[src/rtl/matrix_pkg.sv]
// -----------------------------------------------------------------------------
// matrix_pkg
// Shared definitions for the ALU matrix stage and the result collector:
// default matrix dimension and element width, the collector FSM state
// encoding, and a width helper for address/index ports.
// -----------------------------------------------------------------------------
package matrix_pkg;

  localparam int DIM_DEF = 4;
  localparam int W_DEF   = 32;

  // Fixed encodings so other blocks and debug tooling see stable codes.
  localparam logic [1:0] ST_IDLE    = 2'd0;
  localparam logic [1:0] ST_CAPTURE = 2'd1;
  localparam logic [1:0] ST_DONE    = 2'd2;

  typedef enum logic [1:0] {
    IDLE    = ST_IDLE,
    CAPTURE = ST_CAPTURE,
    DONE    = ST_DONE
  } state_e;

  // ceil(log2(n)), never below 1 so degenerate sizes still give a legal port.
  function automatic int clog2_min1(input int n);
    return (n <= 2) ? 1 : $clog2(n);
  endfunction

endpackage

[src/rtl/result_ram.sv]
// -----------------------------------------------------------------------------
// result_ram
// DEPTH x W result buffer: one synchronous write port, one registered read
// port. A same-cycle read and write to one address returns the old data.
// Reads beyond DEPTH-1 return 0. Reset clears only the read register;
// the array contents survive reset.
//
// Ports
//   clk      : rising-edge clock
//   reset    : synchronous active-low reset (read register only)
//   we       : write enable
//   wr_addr  : write address
//   wr_data  : write data
//   rd_addr  : read address
//   rd_data  : registered read data (1-cycle latency)
// -----------------------------------------------------------------------------
module result_ram #(
  parameter int DEPTH = 16,
  parameter int W     = 32,
  parameter int AW    = 4
) (
  input  logic          clk,
  input  logic          reset,
  input  logic          we,
  input  logic [AW-1:0] wr_addr,
  input  logic [W-1:0]  wr_data,
  input  logic [AW-1:0] rd_addr,
  output logic [W-1:0]  rd_data
);

  logic [W-1:0] mem [DEPTH];
  logic         rd_in_range;

  // Extra bit keeps the compare correct when DEPTH is exactly 2**AW.
  assign rd_in_range = ({1'b0, rd_addr} < (AW+1)'(DEPTH));

  always_ff @(posedge clk) begin
    if (we) begin
      mem[wr_addr] <= wr_data;
    end
  end

  always_ff @(posedge clk) begin
    if (!reset) begin
      rd_data <= '0;
    end else if (rd_in_range) begin
      rd_data <= mem[rd_addr];
    end else begin
      rd_data <= '0;
    end
  end

endmodule

[src/rtl/matrix_result_collector.sv]
// -----------------------------------------------------------------------------
// matrix_result_collector
// Captures one DIM x DIM result matrix, streamed row-major from the ALU
// matrix stage, into result_ram and exposes it through a registered read
// port. Elements arriving outside a capture set a sticky overflow flag.
//
//   state   | meaning
//   --------+-----------------------------------------------------------
//   IDLE    | waiting for start; stray elements set overflow
//   CAPTURE | storing elements at row*DIM+col on each ele_valid
//   DONE    | single-cycle done pulse, then back to IDLE
//
// Ports
//   clk       : rising-edge clock
//   reset     : synchronous active-low reset (beats start/ele_valid)
//   start     : arm capture of one matrix (honoured in IDLE only)
//   ele_valid : eleOut carries a valid element this cycle
//   eleOut    : result element
//   rd_addr   : buffer read address, row*DIM+col
//   rd_data   : registered read data
//   busy      : high in CAPTURE
//   done      : one-cycle pulse after the last element is stored
//   row, col  : current write position
//   overflow  : sticky, element seen while not capturing
// -----------------------------------------------------------------------------
module matrix_result_collector
  import matrix_pkg::*;
#(
  parameter int DIM = DIM_DEF,
  parameter int W   = W_DEF,
  parameter int AW  = clog2_min1(DIM*DIM),
  parameter int RW  = clog2_min1(DIM)
) (
  input  logic          clk,
  input  logic          reset,
  input  logic          start,
  input  logic          ele_valid,
  input  logic [W-1:0]  eleOut,
  input  logic [AW-1:0] rd_addr,
  output logic [W-1:0]  rd_data,
  output logic          busy,
  output logic          done,
  output logic [RW-1:0] row,
  output logic [RW-1:0] col,
  output logic          overflow
);

  localparam int            DEPTH = DIM * DIM;
  localparam logic [RW-1:0] LAST  = RW'(DIM - 1);

  state_e        state;
  logic          we;
  logic [AW-1:0] wr_addr;

  assign busy    = (state == CAPTURE);
  assign done    = (state == DONE);
  // Gating with reset keeps an element coincident with reset out of the RAM.
  assign we      = reset && busy && ele_valid;
  assign wr_addr = AW'(row) * AW'(DIM) + AW'(col);

  always_ff @(posedge clk) begin
    if (!reset) begin
      state    <= IDLE;
      row      <= '0;
      col      <= '0;
      overflow <= 1'b0;
    end else begin
      unique case (state)
        IDLE: begin
          // start wins over a coincident element: the element is dropped
          // and overflow is cleared rather than set.
          if (start) begin
            row      <= '0;
            col      <= '0;
            overflow <= 1'b0;
            state    <= CAPTURE;
          end else if (ele_valid) begin
            overflow <= 1'b1;
          end
        end
        CAPTURE: begin
          if (ele_valid) begin
            if (col == LAST) begin
              col <= '0;
              if (row == LAST) begin
                row   <= '0;
                state <= DONE;
              end else begin
                row <= row + 1'b1;
              end
            end else begin
              col <= col + 1'b1;
            end
          end
        end
        DONE: begin
          if (ele_valid) begin
            overflow <= 1'b1;
          end
          state <= IDLE;
        end
        default: begin
          state <= IDLE;
        end
      endcase
    end
  end

  result_ram #(
    .DEPTH (DEPTH),
    .W     (W),
    .AW    (AW)
  ) u_result_ram (
    .clk     (clk),
    .reset   (reset),
    .we      (we),
    .wr_addr (wr_addr),
    .wr_data (eleOut),
    .rd_addr (rd_addr),
    .rd_data (rd_data)
  );

endmodule

[config.mk]
export PLATFORM = asap7
export DESIGN_NAME = matrix_result_collector
export DESIGN_NICKNAME = d
export VERILOG_FILES = /design/src/rtl/matrix_pkg.sv /design/src/rtl/result_ram.sv /design/src/rtl/matrix_result_collector.sv
export SDC_FILE = /design/constraint.sdc
export NUM_CORES = 1
export LEC_CHECK = 0
export ABC_AREA = 1
export BUFFER_PORTS_ARGS = -buffer_cell BUFx2_ASAP7_75t_R
export CORE_MARGIN = 1
export CORE_UTILIZATION = 25
export CORNER = TC
export CTS_CLUSTER_DIAMETER = 30
export DETAILED_ROUTE_END_ITERATION = 6
export PLACE_DENSITY = 0.51
export SYNTH_ARGS = -nofsm -noshare
export SYNTH_HDL_FRONTEND = slang
export SYNTH_SLANG_ARGS = --single-unit
[constraint.sdc]
# times in ps, capacitances in fF
create_clock -name clk -period 280 [get_ports clk]
set_input_delay 28 -clock clk [delete_from_list [all_inputs] [get_ports clk]]
set_output_delay 28 -clock clk [all_outputs]
set_load 1 [all_outputs]
==> reports/qor.yml, run 1 <==
placed_design:
  gp_congestion: 0.5437
  place_hpwl_mm: 7.727
  dpl_worst_slack_ps: 8.066
  io_buffers: 78
global_route:
  grt_overflow: 0
  grt_pass1_wl_mm: 18.39
  grt_pass1_vias: 29790
  grt_max_degree: 58
  grt_use_total_pct: 6.846
drt:
  wl_m2_mm: 5.613
  via_per_inst: 7.489
  firstDrtPassIters: 4
  wirelength_mm: 12.56
  wl_m4_um: 643
  drc: 0
  num_vias: 32610
  wl_m3_mm: 6.168
  antenna_left: 0
  drtIter0Drc: 367
  wl_per_cell_um: 2.884
timing:
  worst_pin_slew_ps: 196.9
  slew_viol_final: 0
  setup-violations-final: 35
  fin_skew_ps: 7.526
  rsz0062_at_grt: "true"
  fmax_mhz: 3371
  finalCritPeriodShare_pct: 106.0
  hold_viol: 0
  fin_crit_ps: 296.7
  max-slew-margin-rel_pct: 38.46
  finalWorstSetupSlack_ps: -16.69
cells_and_area:
  diodes: 0
  nNetsFinal: 3962
  syn_to_final_growth_pct: 8.231
  layout-drive-gt1-share_pct: 12.77
  final_core_util_pct: 27.32
synthesis:
  synthAdderAreaFrac_pct: 0
  syn-num-nets: 3958
  synthXorXnorAreaFrac_pct: 0
  avgSynthCellArea_um2: 0.1255
  synth_cell_types: 26
  synth_comb_area_leader: "simple AND/OR/NAND/NOR gates"
  synth-simple-area-share_pct: 31.38
  yosys_warnings: 1
  synth_compound_area_share_pct: 24.13
  netlist_area_um2: 491.9
  yosysSeqAreaShare_pct: 32.66
  ys_seq_elements: 551
  syn-instance-count: 3918
job:
  maxCapViolations: 0
worst_setup_path:
  path_cells: "INVx3 -> NAND2x2 -> NOR2x2 -> AND3x4 -> BUFx3 -> BUFx6f -> NAND3x1 -> NAND2x1"
  cp_slowest_cell: "DFFHQNx1"
  worstReg2RegStart: "state[0]"
  reg2reg_to: "u_result_ram.mem[2][8]"
  cp-start-kind: "register"
  reg2reg_slack_ps: -17
  slowest_delay_ps: 61
  path_max_fanout: 27
  worstPathArrival_ps: 371
  r2r_cells: 8
  crit_path_end_kind: "register"
  path_class: "reg2reg"
  cp_data_required_time_ps: 355
die:
  fp-row-count: 163
  die_y_um: 46.36
  ios: 79
  start_util_pct: 25.24
  die_area_um2: 2149
  die_w_um: 46.36
  core_um2: 1949
cts:
  clock-sinks: 551
  cts_tree: "done"
  clock_latency_ps: 83
  cts_buffers: 35
  root_buffer: "BUFx16f"
  cts_max_path_buffers: 3
  cts_max_level: 2
  cts.clk_slew.worst_paths_ps: 18
power_and_ir_drop:
  power_leakage_nw: 481.2
  p_per_area_nw_per_um2: 11300
  ir_drop_mv: 4.959
worst_hold_path:
  worstHoldPathType: "in2reg"
  min-delay-start: "eleOut[22]"
  hold_path_depth: 5
  worstHoldEndpoint: "u_result_ram.mem[3][22]"
run_status:
  status: "finished, violations left"
  violations: "negative setup slack"
==> layout by cell type (no fill, tap or decap), types with 5 or more instances in the layout <==
| master | instances |
|---|---|
| NAND3x1 | 364 |
| NOR2x1 | 69 |
| AO21x1 | 196 |
| AOI21x1 | 387 |
| INVx3 | 7 |
| INVx4 | 5 |
| INVx1 | 454 |
| BUFx2 | 118 |
| BUFx10 | 25 |
| DFFHQNx1 | 551 |
| BUFx6f | 91 |
| BUFx16f | 12 |
| OAI21x1 | 482 |
| NAND3x2 | 20 |
| BUFx12f | 12 |
| AND2x2 | 38 |
| INVx2 | 5 |
| OR3x1 | 128 |
| BUFx24 | 39 |
| BUFx3 | 104 |
| NAND2x1 | 805 |
| BUFx4f | 10 |
==> Yosys cell counts <==
master,n,area (µm²)
INVx1,461,20.16
NOR3x1,1,0.1604
DFFHQNx1,551,160.7
BUFx12f,4,1.050
OR4x1,3,0.3062
NOR2x1,70,6.124
BUFx3,45,3.937
INVx2,5,0.2916
BUFx6f,78,11.37
OR3x1,128,11.20
AOI21x1,387,45.14
BUFx2,225,16.40
NAND2x2,2,0.2916
NAND3x1,384,61.59
AND3x1,2,0.1750
OA21x2,2,0.2041
AO21x1,196,17.15
AND2x2,38,3.324
BUFx4,14,1.429
AND3x4,3,0.6124
NOR2x2,1,0.1458
BUFx4f,15,1.750
INVx3,2,0.1458
BUFx5,14,1.633
NAND2x1,805,70.42
OAI21x1,482,56.22
==> per-stage QoR <==
| stage | cell area [µm²] | TNS (ps) | cells | hold WS, ps | power (mW) |
|---|---|---|---|---|---|
| 2_1_floorplan | 491.9 | 0 | 3918 | 30.56 | 3.531 |
| 3_3_place_gp | 501.7 | 0 | 4231 | 62.37 | 3.702 |
| 3_5_place_dp | 501.7 | 0 | 4231 | 62.44 | 3.704 |
| 4_1_cts | 523.9 | 0 | 4333 | 0.8059 | 6.050 |
| 5_1_grt | 532.4 | -1278 | 4354 | 3.917 | 6.178 |
| 6_report | 532.4 | -256.3 | 4354 | 9.613 | 6.018 |
==> metal layers <==
metal	up-vias	track usage [%]	part of all wire [%]
M7	-	0	0
M6	0	0	0
M5	0	0.6214	1.1
M4	102	1.117	5.1
M3	1047	14.15	49
M2	18960	17.17	45
M1	12490	-	-
==> layout make-up <==
class | instances | area (µm²)
clock buffers | 51 | 17.82
fillers | 8604 | 1416
flip-flops and latches | 551 | 160.7
clock inverters | 10 | 1.429
multi-input cells | 2504 | 275.7
repair buffers | 362 | 43.83
inverters | 468 | 21.01
well taps | 408 | 11.90
==> sequential cells by signal, indices dropped and copies added (netlist names) <==
register / cells
row: 2
state: 2
u_result_ram.mem: 512
col: 2
overflow: 1
u_result_ram.rd_data: 32
==> cells by family (layout without fill, tap and decap cells) <==
logic type / count (synthesis) / in the layout
buf+inv: 863 / 891
simple gates: 1437 / 1437
compound gates: 1067 / 1067
flops: 551 / 551
==> where the power goes <==
part,switching [mW],leakage (nW),internal (mW),total [mW]
registers,0.0559,120,2.56,2.62
logic,0.681,331,0.342,1.02
clock network,0.938,29.9,1.44,2.38
total,1.68,481,4.34,6.02
==> critical path: cells and delay by family (launching register included) <==
family                 cells  cell delay, ps
DFF                        1              61
and+or+nand+nor            5             121
buffers and inverters      3              64
==> timing repair <==
| item | CTS | global route |
|---|---|---|
| hold buffers | 41 | 0 |
| endpoints found under the setup margin | 0 | 139 |
| endpoints found under the hold margin | 258 | 0 |
| setup buffers | 0 | 14 |
| resized for setup | 0 | 60 |
==> worst max-delay path by stage <==
| stage | startpoint | end | slack [ps] | cells after the start |
|---|---|---|---|---|
| after floorplan | state[1] | u_result_ram.mem[3][11] | 19 | 8 |
| after global placement | state[0] | u_result_ram.mem[15][16] | 10 | 8 |
| after detailed placement | state[0] | u_result_ram.mem[3][18] | 8 | 8 |
| after CTS | state[0] | busy | 5 | 4 |
| after global routing | state[0] | u_result_ram.mem[10][7] | -31 | 8 |
| final | state[0] | u_result_ram.mem[2][8] | -17 | 8 |
No activity file was read; power rests on OpenSTA's default activity.
==> run 2, diff against run 1 <==
--- a/config.mk
+++ b/config.mk
@@ -7,12 +7,14 @@
 export LEC_CHECK = 0
 export ABC_AREA = 1
 export BUFFER_PORTS_ARGS = -buffer_cell BUFx2_ASAP7_75t_R
+export CELL_PAD_IN_SITES_DETAIL_PLACEMENT = 2
+export CELL_PAD_IN_SITES_GLOBAL_PLACEMENT = 2
 export CORE_MARGIN = 1
 export CORE_UTILIZATION = 25
 export CORNER = TC
 export CTS_CLUSTER_DIAMETER = 30
 export DETAILED_ROUTE_END_ITERATION = 6
-export PLACE_DENSITY = 0.51
+export PLACE_DENSITY = 0.64
 export SYNTH_ARGS = -nofsm -noshare
 export SYNTH_HDL_FRONTEND = slang
 export SYNTH_SLANG_ARGS = --single-unit
==> reports/qor.yml, run 2 (same netlist as run 1, synthesis figures left out) <==
cells_and_area:
  fill_cells: 9979
  largest_reg_flops: 512
  diodes: 0
  nNetsFinal: 3998
  layout.area.seq_um2: 160.7
  syn_to_final_growth_pct: 9.953
  biggestRegsByFlops: "u_result_ram.mem (512), u_result_ram.rd_data (32)"
  fin_area_um2: 540.9
  layout-drive-gt1-share_pct: 14.41
  multi_input_area_um2: 279.7
  layout_commonest_cell: "NAND2x1"
  regMostFlops: "u_result_ram.mem"
  final_cell_mix: "NAND2x1, DFFHQNx1, OAI21x1, INVx1, AOI21x1"
  final_core_util_pct: 27.75
worst_setup_path:
  slowest_delay_ps: 64
  reg2reg_to: "u_result_ram.mem[11][7]"
  cp-start-kind: "register"
  worstPathArrival_ps: 366
  crit_cells: 5
  cp-startpoint: "row[0]"
  reg2reg_slack_ps: -18
  path_class: "reg2reg"
  path_max_fanout: 50
  crit_end: "u_result_ram.mem[11][7]"
  critPathTopFamily: "flip-flops"
  cp_slowest_cell: "DFFHQNx1"
  cp_data_required_time_ps: 348
  path_buf_inv: 2
  path_cells: "INVx2 -> NOR2x2 -> BUFx12f -> AO21x1 -> NAND2x1"
  worstReg2RegStart: "row[0]"
  r2r_cells: 5
  crit_path_end_kind: "register"
placed_design:
  place_hpwl_mm: 8.588
  gp_congestion: 0.5377
  io_buffers: 78
  post_dp_cell_area_um2: 501.0
power_and_ir_drop:
  combPwrFrac_pct: 17.3
  p_int_mw: 4.374
  ir_drop_mv: 5.154
  p_per_area_nw_per_um2: 11220
  share_seq_of_total_power_pct: 43.1
  clockPowerShare_pct: 39.6
  netSwitchingFraction_pct: 27.94
  power_leakage_nw: 492.7
  switching_power_mw: 1.696
cts:
  clock_latency_ps: 87
  cts_tree: "done"
  cts_max_path_buffers: 3
  root_buffer: "BUFx16f"
  clock-sinks: 551
  cts_buffers: 36
  cts.clk_slew.worst_paths_ps: 18
  cts_max_level: 2
drt:
  antenna_left: 0
  drtIter0Drc: 376
  num_vias: 33610
  wl_m2_mm: 6.223
  wl_m4_um: 552
  firstDrtPassIters: 4
  wl_per_cell_um: 3.172
  wl_m3_mm: 6.971
  drc: 0
  wirelength_mm: 13.93
  via_per_inst: 7.655
timing:
  fin_skew_ps: 6.853
  finalWorstSetupSlack_ps: -17.86
  fmax_mhz: 3357
  finalCritPeriodShare_pct: 106.4
  setup-tns-final_ps: -586.4
  rsz0062_at_grt: "true"
  max-slew-margin-rel_pct: 27.15
  fin_crit_ps: 297.9
  worst_pin_slew_ps: 233.1
  setup-violations-final: 145
  slew_viol_final: 0
  hold_viol: 0
die:
  ios: 79
  fp-row-count: 163
  start_util_pct: 25.24
  die_area_um2: 2149
  die_w_um: 46.36
  core_um2: 1949
  die_y_um: 46.36
global_route:
  grt_use_total_pct: 7.514
  grt_overflow: 0
  grt_max_degree: 65
  grt_pass1_vias: 32230
  grt_pass1_wl_mm: 19.95
run_status:
  violations: "negative setup slack"
  status: "finished, violations left"
job:
  maxCapViolations: 0
worst_hold_path:
  worstHoldPathType: "in2reg"
## run 2: changes by cell type in the layout (fill, tap and decap cells not counted), sizes merged
| cell | before | now |
|---|---|---|
| AND3 | 5 | 6 |
| INV | 476 | 473 |
| BUF | 413 | 452 |
## run 2: worst reg2reg max path, stage by stage (launching register included)
cell and delay (ps):
DFFHQNx1 64, INVx2 25, NOR2x2 27, BUFx12f 30, AO21x1 123, NAND2x1 13
## run 2: area by class of cell
cell class	instances	area share, %
Timing Repair Buffer	396	8.877
Tap cell	408	2.200
Sequential cell	551	29.71
Multi-Input combinational cell	2505	51.72
Inverter	468	3.893
Clock buffer	56	3.402
Clock inverter	7	0.2022
## run 2: how the worst min path moves through the flow
stage,end,startpoint,depth (start not counted),slack (ps)
after floorplan,state[1],reset,1,31
after global placement,u_result_ram.mem[9][17],u_result_ram.mem[9][17],3,62
after detailed placement,u_result_ram.mem[1][2],u_result_ram.mem[1][2],3,63
after CTS,u_result_ram.mem[3][20],eleOut[20],5,0.7
after global routing,u_result_ram.mem[7][20],eleOut[20],5,9
final,u_result_ram.mem[3][20],eleOut[20],5,12
## run 2: per-stage QoR
stage                     total power, mW  std cells  setup WS, ps  hold slack (ps)
after floorplan                     3.531       3918         18.96            30.56
after global placement              3.711       4223         2.044            62.32
after detailed placement            3.718       4223       -0.8557            63.19
after CTS                           6.100       4340         1.771           0.7223
after global routing                6.239       4391        -27.38            9.189
final                               6.070       4391        -17.86            11.92
## run 2: repair_timing
| item | 4_1_cts | 5_1_grt |
|---|---|---|
| setup endpoints to repair | 1 | 167 |
| gates resized for setup | 1 | 133 |
| hold buffers | 54 | 0 |
| cloned | 0 | 11 |
| setup buffers | 0 | 43 |
| endpoints found under the hold margin | 278 | 0 |
| pin swaps | 0 | 94 |
## run 2: metal layers
layer  vias to the layer above  GRT usage (%)  share of wire, %
M1                       12550              -                 -
M2                       20100          18.41                45
M3                         852          15.99                50
M4                         111         0.9636               4.0
M5                           2         0.8304               1.3
M6                           0              0                 0
M7                           -              0                 0
## run 2: power groups by stage
stage	Combinational, mW	Sequential, mW	Clock (mW)
finish	1.05	2.62	2.40
global route	1.11	2.62	2.51
CTS	1.04	2.62	2.44
detailed placement	1.02	2.70	0
global placement	1.01	2.70	0
floorplan	0.839	2.69	0
==> run 3, diff against run 2 <==
==> constraint.sdc (replaced) <==
# times in ps, capacitances in fF
create_clock -name clk -period 360 [get_ports clk]
set_input_delay 36 -clock clk [delete_from_list [all_inputs] [get_ports clk]]
set_output_delay 36 -clock clk [all_outputs]
set_load 1 [all_outputs]
==> reports/qor.yml, run 3 (same netlist as run 1, synthesis figures left out) <==
timing:
  slew_viol_final: 0
  fin_crit_ps: 321.6
  rsz0062_at_grt: "false"
  finalCritPeriodShare_pct: 89.33
  setup-tns-final_ps: 0
  setup-violations-final: 0
  worst_pin_slew_ps: 229.8
  max-slew-margin-rel_pct: 28.20
  hold_viol: 0
  fmax_mhz: 3110
  fin_skew_ps: 8.065
cells_and_area:
  syn_to_final_growth_pct: 4.102
  largest_reg_flops: 512
  final_cell_mix: "NAND2x1, DFFHQNx1, OAI21x1, INVx1, AOI21x1"
  fill_cells: 9767
  layout.area.seq_um2: 160.7
  layout-drive-gt1-share_pct: 9.511
  regMostFlops: "u_result_ram.mem"
  nNetsFinal: 3844
  diodes: 0
  layout_commonest_cell: "NAND2x1"
  biggestRegsByFlops: "u_result_ram.mem (512), u_result_ram.rd_data (32)"
  final_cell_count_no_fill: 4235
  multi_input_area_um2: 273.1
worst_setup_path:
  cpMostUsedCell: "NAND2x2"
  cp-start-kind: "register"
  path_max_fanout: 33
  path_cells: "NAND2x2 -> NOR2x2 -> NAND2x2 -> INVx4 -> BUFx6f -> AO21x1 -> NAND2x1"
  cp_data_required_time_ps: 430
  cp_slowest_cell: "DFFHQNx1"
  path_class: "reg2reg"
  path_buf_inv: 2
  critPathTopFamily: "simple AND/OR/NAND/NOR gates"
  crit_path_end_kind: "register"
  worstPathArrival_ps: 392
  slowest_delay_ps: 77
cts:
  cts_tree: "done"
  root_buffer: "BUFx16f"
  cts.clk_slew.worst_paths_ps: 18
  cts_buffers: 36
  cts_max_path_buffers: 3
  clock-sinks: 551
  clock_latency_ps: 88
  cts_setup_buffers: 0
  cts_max_level: 2
worst_hold_path:
  worstHoldPathType: "in2reg"
global_route:
  grt_max_degree: 118
  grt_pass1_wl_mm: 19.47
  grt_use_total_pct: 7.290
  grt_pass1_vias: 31780
  grt_overflow: 0
drt:
  drc: 0
  via_per_inst: 7.709
  wirelength_mm: 13.15
  num_vias: 32650
  drtIter0Drc: 413
  wl_per_cell_um: 3.104
  antenna_left: 0
  firstDrtPassIters: 4
die:
  ios: 79
  die_w_um: 46.36
  die_y_um: 46.36
  start_util_pct: 25.24
  fp-row-count: 163
  die_area_um2: 2149
  core_um2: 1949
power_and_ir_drop:
  power_leakage_nw: 441.2
  ir_drop_mv: 4.431
  p_per_area_nw_per_um2: 8989
  totalPowerFinal_mw: 4.603
run_status:
  status: "complete, no violations"
placed_design:
  place_hpwl_mm: 7.978
  io_buffers: 78
  gp_congestion: 0.5353
  placed_cells: 4157
job:
  maxCapViolations: 0
[run 3: cell count changes in the layout (fill, tap and decap cells not counted), sizes merged]
cell,previous run,this run
CKINVDC,2,0
BUF,452,299
AND3,6,5
[run 3: per-layer routing]
layer / GRT usage [%] / up-vias / wire length [µm]
M3: 15.47 / 818 / 6545
M4: 1.083 / 115 / 527
M7: 0 / - / 0
M1: - / 12280 / -
M6: 0 / 0 / 0
M2: 17.64 / 19440 / 5855
M5: 0.9624 / 0 / 217
[run 3: worst min-delay path, stage by stage]
cell and delay, ps:
BUFx2 37, NAND3x1 28, NAND2x1 9
[run 3: where the power goes]
part | switching, mW | internal, mW | total, mW | leakage, nW
Combinational | 0.521 | 0.233 | 0.754 | 292
Sequential | 0.0442 | 1.99 | 2.04 | 120
Clock | 0.710 | 1.10 | 1.81 | 28.9
[run 3: worst paths after layout]
path                             endpoint  slack, ps  cells after the start              startpoint
setup reg to reg  u_result_ram.mem[7][23]         38                      7                state[1]
hold reg to reg    u_result_ram.mem[1][9]         63                      3  u_result_ram.mem[1][9]
setup / recovery  u_result_ram.mem[7][23]         38                      7                state[1]
hold / removal    u_result_ram.mem[0][10]          9                      3              eleOut[10]
[run 3: through the flow]
stage          worst slack, ps  utilization [%]  hold slack [ps]  instance area (µm²)
5_1_grt                  26.96            26.28            5.842                512.1
3_3_place_gp             50.63            25.27            62.37                492.5
3_5_place_dp             42.58            25.27            63.04                492.5
2_1_floorplan            98.96                -            38.56                491.9
4_1_cts                  44.63            26.28           0.1303                512.1
6_report                 38.43            26.28            9.362                512.1
[run 3: what timing repair did]
item,CTS,global route
gates resized for setup,0,0
endpoints found under the setup margin,0,0
hold buffers,17,0
hold endpoints to repair,32,0
[run 3: cell type report]
| class | count | area share, % |
|---|---|---|
| clock buffer | 56 | 3.496 |
| clock inverter | 5 | 0.08542 |
| inverter | 468 | 4.100 |
| multi-input combinational | 2504 | 53.32 |
| sequential | 551 | 31.38 |
| tap | 408 | 2.323 |
| timing repair buffer | 243 | 5.296 |
